File: src/rtl/mac_pkg.sv
// Shared definitions for the MAC sequencer slice.
// Default widths and the controller state encoding.
package mac_pkg;

  localparam int DEF_DATA_W = 8;
  localparam int DEF_ACC_W  = 22;
  localparam int DEF_CNT_W  = 8;

  typedef enum logic [1:0] {
    IDLE = 2'd0,
    RUN  = 2'd1,
    DONE = 2'd2
  } state_t;

endpackage

File: src/rtl/mac_seq_ctrl_acc.sv
// Unsigned multiply-accumulate register with synchronous clear.
// carry is bit ACC_W of the sum being formed this cycle.
module mac_acc_unit #(
  parameter int DATA_W = 8,
  parameter int ACC_W  = 22
) (
  input  logic              clk,
  input  logic              rst,
  input  logic              clr,
  input  logic              en,
  input  logic [DATA_W-1:0] a,
  input  logic [DATA_W-1:0] b,
  output logic [ACC_W-1:0]  acc,
  output logic              carry
);

  logic [2*DATA_W-1:0] prod;
  logic [ACC_W:0]      sum;
  logic [ACC_W-1:0]    acc_q;

  assign prod  = a * b;
  assign sum   = {1'b0, acc_q}
               + {{(ACC_W+1-2*DATA_W){1'b0}}, prod};
  assign carry = sum[ACC_W];
  assign acc   = acc_q;

  always_ff @(posedge clk or posedge rst) begin
    if (rst) begin
      acc_q <= '0;
    end else if (clr) begin
      acc_q <= '0;
    end else if (en) begin
      acc_q <= sum[ACC_W-1:0];
    end
  end

endmodule

File: src/rtl/mac_seq_ctrl.sv
// Job sequencer for the MAC datapath: operand intake,
// beat counting, result handshake and sticky overflow.
module mac_seq_ctrl
  import mac_pkg::*;
#(
  parameter int DATA_W = DEF_DATA_W,
  parameter int ACC_W  = DEF_ACC_W,
  parameter int CNT_W  = DEF_CNT_W
) (
  input  logic              clk,
  input  logic              rst,
  input  logic              start,
  input  logic [CNT_W-1:0]  len,
  output logic              busy,
  input  logic [DATA_W-1:0] a_in,
  input  logic [DATA_W-1:0] b_in,
  input  logic              in_valid,
  output logic              in_ready,
  output logic [ACC_W-1:0]  res_out,
  output logic              res_valid,
  input  logic              res_ready,
  output logic              ovf
);

  state_t           state_q;
  logic [CNT_W-1:0] cnt_q;
  logic             ovf_q;
  logic             in_ready_q;
  logic             res_valid_q;
  logic             busy_q;
  logic             beat;
  logic             clr;
  logic             carry;
  logic [ACC_W-1:0] acc;

  assign beat = in_valid & in_ready_q;
  assign clr  = (state_q == IDLE) & start;

  mac_acc_unit #(
    .DATA_W(DATA_W),
    .ACC_W (ACC_W)
  ) u_acc (
    .clk  (clk),
    .rst  (rst),
    .clr  (clr),
    .en   (beat),
    .a    (a_in),
    .b    (b_in),
    .acc  (acc),
    .carry(carry)
  );

  // The accumulator register doubles as the result register:
  // it only moves on beats and holds through DONE and IDLE.
  assign res_out   = acc;
  assign res_valid = res_valid_q;
  assign in_ready  = in_ready_q;
  assign busy      = busy_q;
  assign ovf       = ovf_q;

  always_ff @(posedge clk or posedge rst) begin
    if (rst) begin
      state_q     <= IDLE;
      cnt_q       <= '0;
      ovf_q       <= 1'b0;
      in_ready_q  <= 1'b0;
      res_valid_q <= 1'b0;
      busy_q      <= 1'b0;
    end else begin
      unique case (state_q)
        IDLE: begin
          if (start) begin
            ovf_q  <= 1'b0;
            busy_q <= 1'b1;
            if (len != '0) begin
              cnt_q      <= len;
              in_ready_q <= 1'b1;
              state_q    <= RUN;
            end else begin
              res_valid_q <= 1'b1;
              state_q     <= DONE;
            end
          end
        end
        RUN: begin
          if (beat) begin
            ovf_q <= ovf_q | carry;
            cnt_q <= cnt_q - 1'b1;
            if (cnt_q == CNT_W'(1)) begin
              in_ready_q  <= 1'b0;
              res_valid_q <= 1'b1;
              state_q     <= DONE;
            end
          end
        end
        DONE: begin
          if (res_ready) begin
            res_valid_q <= 1'b0;
            busy_q      <= 1'b0;
            state_q     <= IDLE;
          end
        end
        default: begin
          in_ready_q  <= 1'b0;
          res_valid_q <= 1'b0;
          busy_q      <= 1'b0;
          state_q     <= IDLE;
        end
      endcase
    end
  end

endmodule

File: config.mk
export PLATFORM = ihp-sg13g2
export DESIGN_NAME = mac_seq_ctrl
export DESIGN_NICKNAME = d
export VERILOG_FILES = /design/src/rtl/mac_pkg.sv /design/src/rtl/mac_seq_ctrl_acc.sv /design/src/rtl/mac_seq_ctrl.sv
export SDC_FILE = /design/constraint.sdc
export NUM_CORES = 1
export LEC_CHECK = 0
export ABC_AREA = 1
export BUFFER_PORTS_ARGS = -buffer_cell sg13g2_buf_4
export CAP_MARGIN = 30
export CELL_PAD_IN_SITES_DETAIL_PLACEMENT = 2
export CELL_PAD_IN_SITES_GLOBAL_PLACEMENT = 2
export CORE_MARGIN = 20
export CORE_UTILIZATION = 39
export DETAILED_ROUTE_END_ITERATION = 10
export PLACE_DENSITY_LB_ADDON = 0.1
export SETUP_SLACK_MARGIN = 0.1
export SYNTH_ARGS = -nofsm -noshare
export SYNTH_HDL_FRONTEND = slang
export SYNTH_SLANG_ARGS = --single-unit
File: constraint.sdc
create_clock -name clk -period 4.1 [get_ports clk]
set_clock_uncertainty 0.2 [all_clocks]
set_input_delay 0.82 -clock clk [delete_from_list [all_inputs] [get_ports clk]]
set_output_delay 0.82 -clock clk [all_outputs]
set_load 0.1 [all_outputs]
==> impl_metrics.sql <==
INSERT INTO impl_metrics (metric_group, metric, value, unit) VALUES
('global_route', 'grt_pass1_vias', '5424', ''),
('yosys', 'seq_area_frac_synth', '20.4', '%'),
('timing', 'setup_viol_count_final', '0', ''),
('clock_network', 'cts.reportedPaths.clkPinSlew', '0.03', 'ns'),
('critical_path', 'crit_family', 'simple AND/OR/NAND/NOR gates', ''),
('drt', 'dr.first_iter.drc_count', '196', ''),
('timing', 'fin_hold_ws', '0.109', 'ns'),
('place', 'dpl.hpwl', '18.5', 'mm'),
('floorplan', 'core', '21300', 'µm²'),
('place', 'place_congestion', '0.494', ''),
('global_route', 'grt_start_max_net_pins', '9', ''),
('critical_path', 'critPathBufInv', '3', ''),
('finish', 'diode_count', '0', ''),
('place', 'dpl.cell_count', '837', ''),
('power', 'total_leakage_power', '0.762', 'µW'),
('critical_path', 'cpPeakStageDelay', '0.23', 'ns'),
('yosys', 'netlist_top_cells_area', 'dfrbpq_1 20%, nand2_1 14%, xnor2_1 10%', ''),
('global_route', 'initial_antenna_violation_count', '0', ''),
('clock_network', 'ctsResizeCount', '0', ''),
('clock_network', 'htree_levels', '3', ''),
('critical_path', 'cp-end-kind', 'register', ''),
('drt', 'via_count', '4904', ''),
('critical_path', 'worst-endpoint-required', '3.95', 'ns'),
('global_route', 'grt_util_all_layers', '8.29', '%'),
('finish', 'layout.cells.non_filler', '850', ''),
('yosys', 'yosysTopAreaCell', 'dfrbpq_1', ''),
('finish', 'layout_fillers', '1589', ''),
('clock_network', 'insertion_delay', '0.17', 'ns'),
('drt', 'vias_per_cell', '5.77', ''),
('finish', 'multiInputGateArea', '5780', 'µm²'),
('timing', 'achievable-frequency', '289', 'MHz'),
('critical_path', 'worst-endpoint-arrival', '3.31', 'ns'),
('timing', 'timing.slew.headroom', '81.4', '%'),
('clock_network', 'cts-buffers-inserted', '9', ''),
('clock_network', 'clock_tree.buffer_depth', '2', ''),
('floorplan', 'die-height', '189', 'µm'),
('timing', 'post-route-min-period', '3.46', 'ns'),
('yosys', 'synth_cell_type_count', '30', ''),
('global_route', 'global_route_wire_length_before_repair', '35.6', 'mm'),
('yosys', 'ys_seq_elements', '36', ''),
('global_route', 'use_metal3', '12.3', '%'),
('finish', 'register_area', '1760', 'µm²'),
('timing', 'unrepaired_setup_endpoints_after_global_routing', 'no', ''),
('power', 'comb_power_share', '63.4', '%'),
('timing', 'pins_over_their_fanout_limit', '0', ''),
('power', 'power.density_cell_area', '300', 'nW/µm²'),
('timing', 'final_critical_path_setup_slack', '0.642', 'ns'),
('yosys', 'synth_top_flop_cell', 'dfrbpq_1', ''),
('power', 'power_switching', '1370', 'µW'),
('status', 'run_status', 'complete, no violations', ''),
('finish', 'fin_nets', '877', ''),
('floorplan', 'ioPinCount', '55', ''),
('critical_path', 'crit_fanout', '8', ''),
('job', 'cap_viol_max_count', '0', ''),
('place', 'port_buffers', '54', ''),
('drt', 'detail_route.first_pass.iterations', '4', ''),
('power', 'sw_frac_of_total', '49.4', '%'),
('clock_network', 'tritoncts_num_sinks', '36', ''),
('clock_network', 'post_cts.repair.setup_buffers', '0', ''),
('global_route', 'grt_remaining_overflow', '0', ''),
('timing', 'period_share', '84.3', '%'),
('timing', 'worstMarginPinSlew', '0.466', 'ns'),
('global_route', 'gr-max-usage-layer', 'Metal2', ''),
('finish', 'syn2layout_area_growth', '7.50', '%'),
('critical_path', 'critical-path-slowest-cell', 'nor2_1', ''),
('power', 'power.total', '2780', 'µW'),
('drt', 'route.detailed.wl_per_inst', '25.9', 'µm'),
('drt', 'postRouteAntennaNets', '0', ''),
('global_route', 'metal2_usage', '22.1', '%'),
('critical_path', 'critical_path_depth', '28', ''),
('timing', 'final-hold-violation-count', '0', '');
worst paths after layout:
path / startpoint / to / slack, ns
worst max-delay path: a_in[0] / u_acc.acc[21]$_DFFE_PP0P_ / 0.64
worst min register to register: ovf$_DFFE_PP0P_ / ovf$_DFFE_PP0P_ / 0.11
worst min-delay path: ovf$_DFFE_PP0P_ / ovf$_DFFE_PP0P_ / 0.11
max in group asynchronous: rst / u_acc.acc[7]$_DFFE_PP0P_ / 2.16
min in group asynchronous: rst / u_acc.acc[17]$_DFFE_PP0P_ / 0.74
worst max register to register: u_acc.acc[6]$_DFFE_PP0P_ / u_acc.acc[21]$_DFFE_PP0P_ / 1.32
metrics by stage:
stage	instance area, µm²	utilization (%)
after global routing	9280	43.6
after global placement	9050	42.5
after detailed placement	9050	42.5
after CTS	9280	43.6
after floorplan	8630	-
final	9280	43.6
tightest hold or removal path: cells and delay by family, from the launching register on:
family / cells / cell delay [ns]
compound gates: 1 / 0.06
buf+inv: 1 / 0.04
flops: 1 / 0.18
metal layers:
| layer | share of wire, % | up-vias | routed length (µm) |
|---|---|---|---|
| Metal1 | - | 2647 | - |
| Metal2 | 58 | 2206 | 12800 |
| Metal3 | 40 | 51 | 8810 |
| Metal4 | 1.5 | 0 | 328 |
| Metal5 | 0 | - | 0 |
power by group through the flow:
stage / clock, µW / combinational, µW / sequential (µW)
CTS: 278 / 1770 / 748
finish: 273 / 1760 / 746
global route: 291 / 1950 / 759
detailed placement: 0 / 1740 / 751
floorplan: 0 / 1070 / 1000
global placement: 0 / 1660 / 745
cell type report:
cell class	instances	share of cell area, %
clock buffer	9	2.29
inverter	118	7.04
clock inverter	4	0.235
multi-input combinational	620	62.3
sequential	36	19.0
timing repair buffer	63	9.15
registers in the layout (all words and copies together) (netlist names):
| register | count |
|---|---|
| u_acc.acc | 22 |
| cnt_q | 8 |
| state_q | 2 |
| busy | 1 |
| in_ready | 1 |
| ovf | 1 |
| res_valid | 1 |
cell families (layout without fill, tap and decap cells):
group                  after synthesis  after routing  synth area share [%]
buffers and inverters              137            194                  12.6
flip-flops                          36             36                  20.4
XOR/XNOR                            73             73                  12.3
AND/OR/NAND/NOR                    425            425                  41.3
AO/OA/AOI/OAI                      122            122                  13.4
layout by cell type (no fill, tap or decap), drive strengths merged:
cell and instances:
nand2 214, inv 122, nor2 77, nand3 73
buf 72, xnor2 62, a21oi 56, o21ai 51
dfrbpq 36, nand2b 19, nor2b 15, xor2 11
and2 11, a22oi 9, a21o 5, nand3b 5
nor3 4, nand4 4, nor4 2, or2 1
a221oi 1
synthesized netlist by cell type, types with 4 or more instances:
library cell / number
inv_2: 6
nor2_1: 70
nand3b_1: 5
nand2_1: 167
and2_1: 11
nor2b_1: 15
a21o_1: 5
nor3_1: 4
inv_1: 112
nand3_1: 73
nor2_2: 7
a22oi_1: 9
buf_8: 13
o21ai_1: 51
xor2_1: 11
nand2b_1: 17
nand4_1: 4
a21oi_1: 54
nand2_2: 47
dfrbpq_1: 36
xnor2_1: 62
Power figures use the tool's default switching activity.
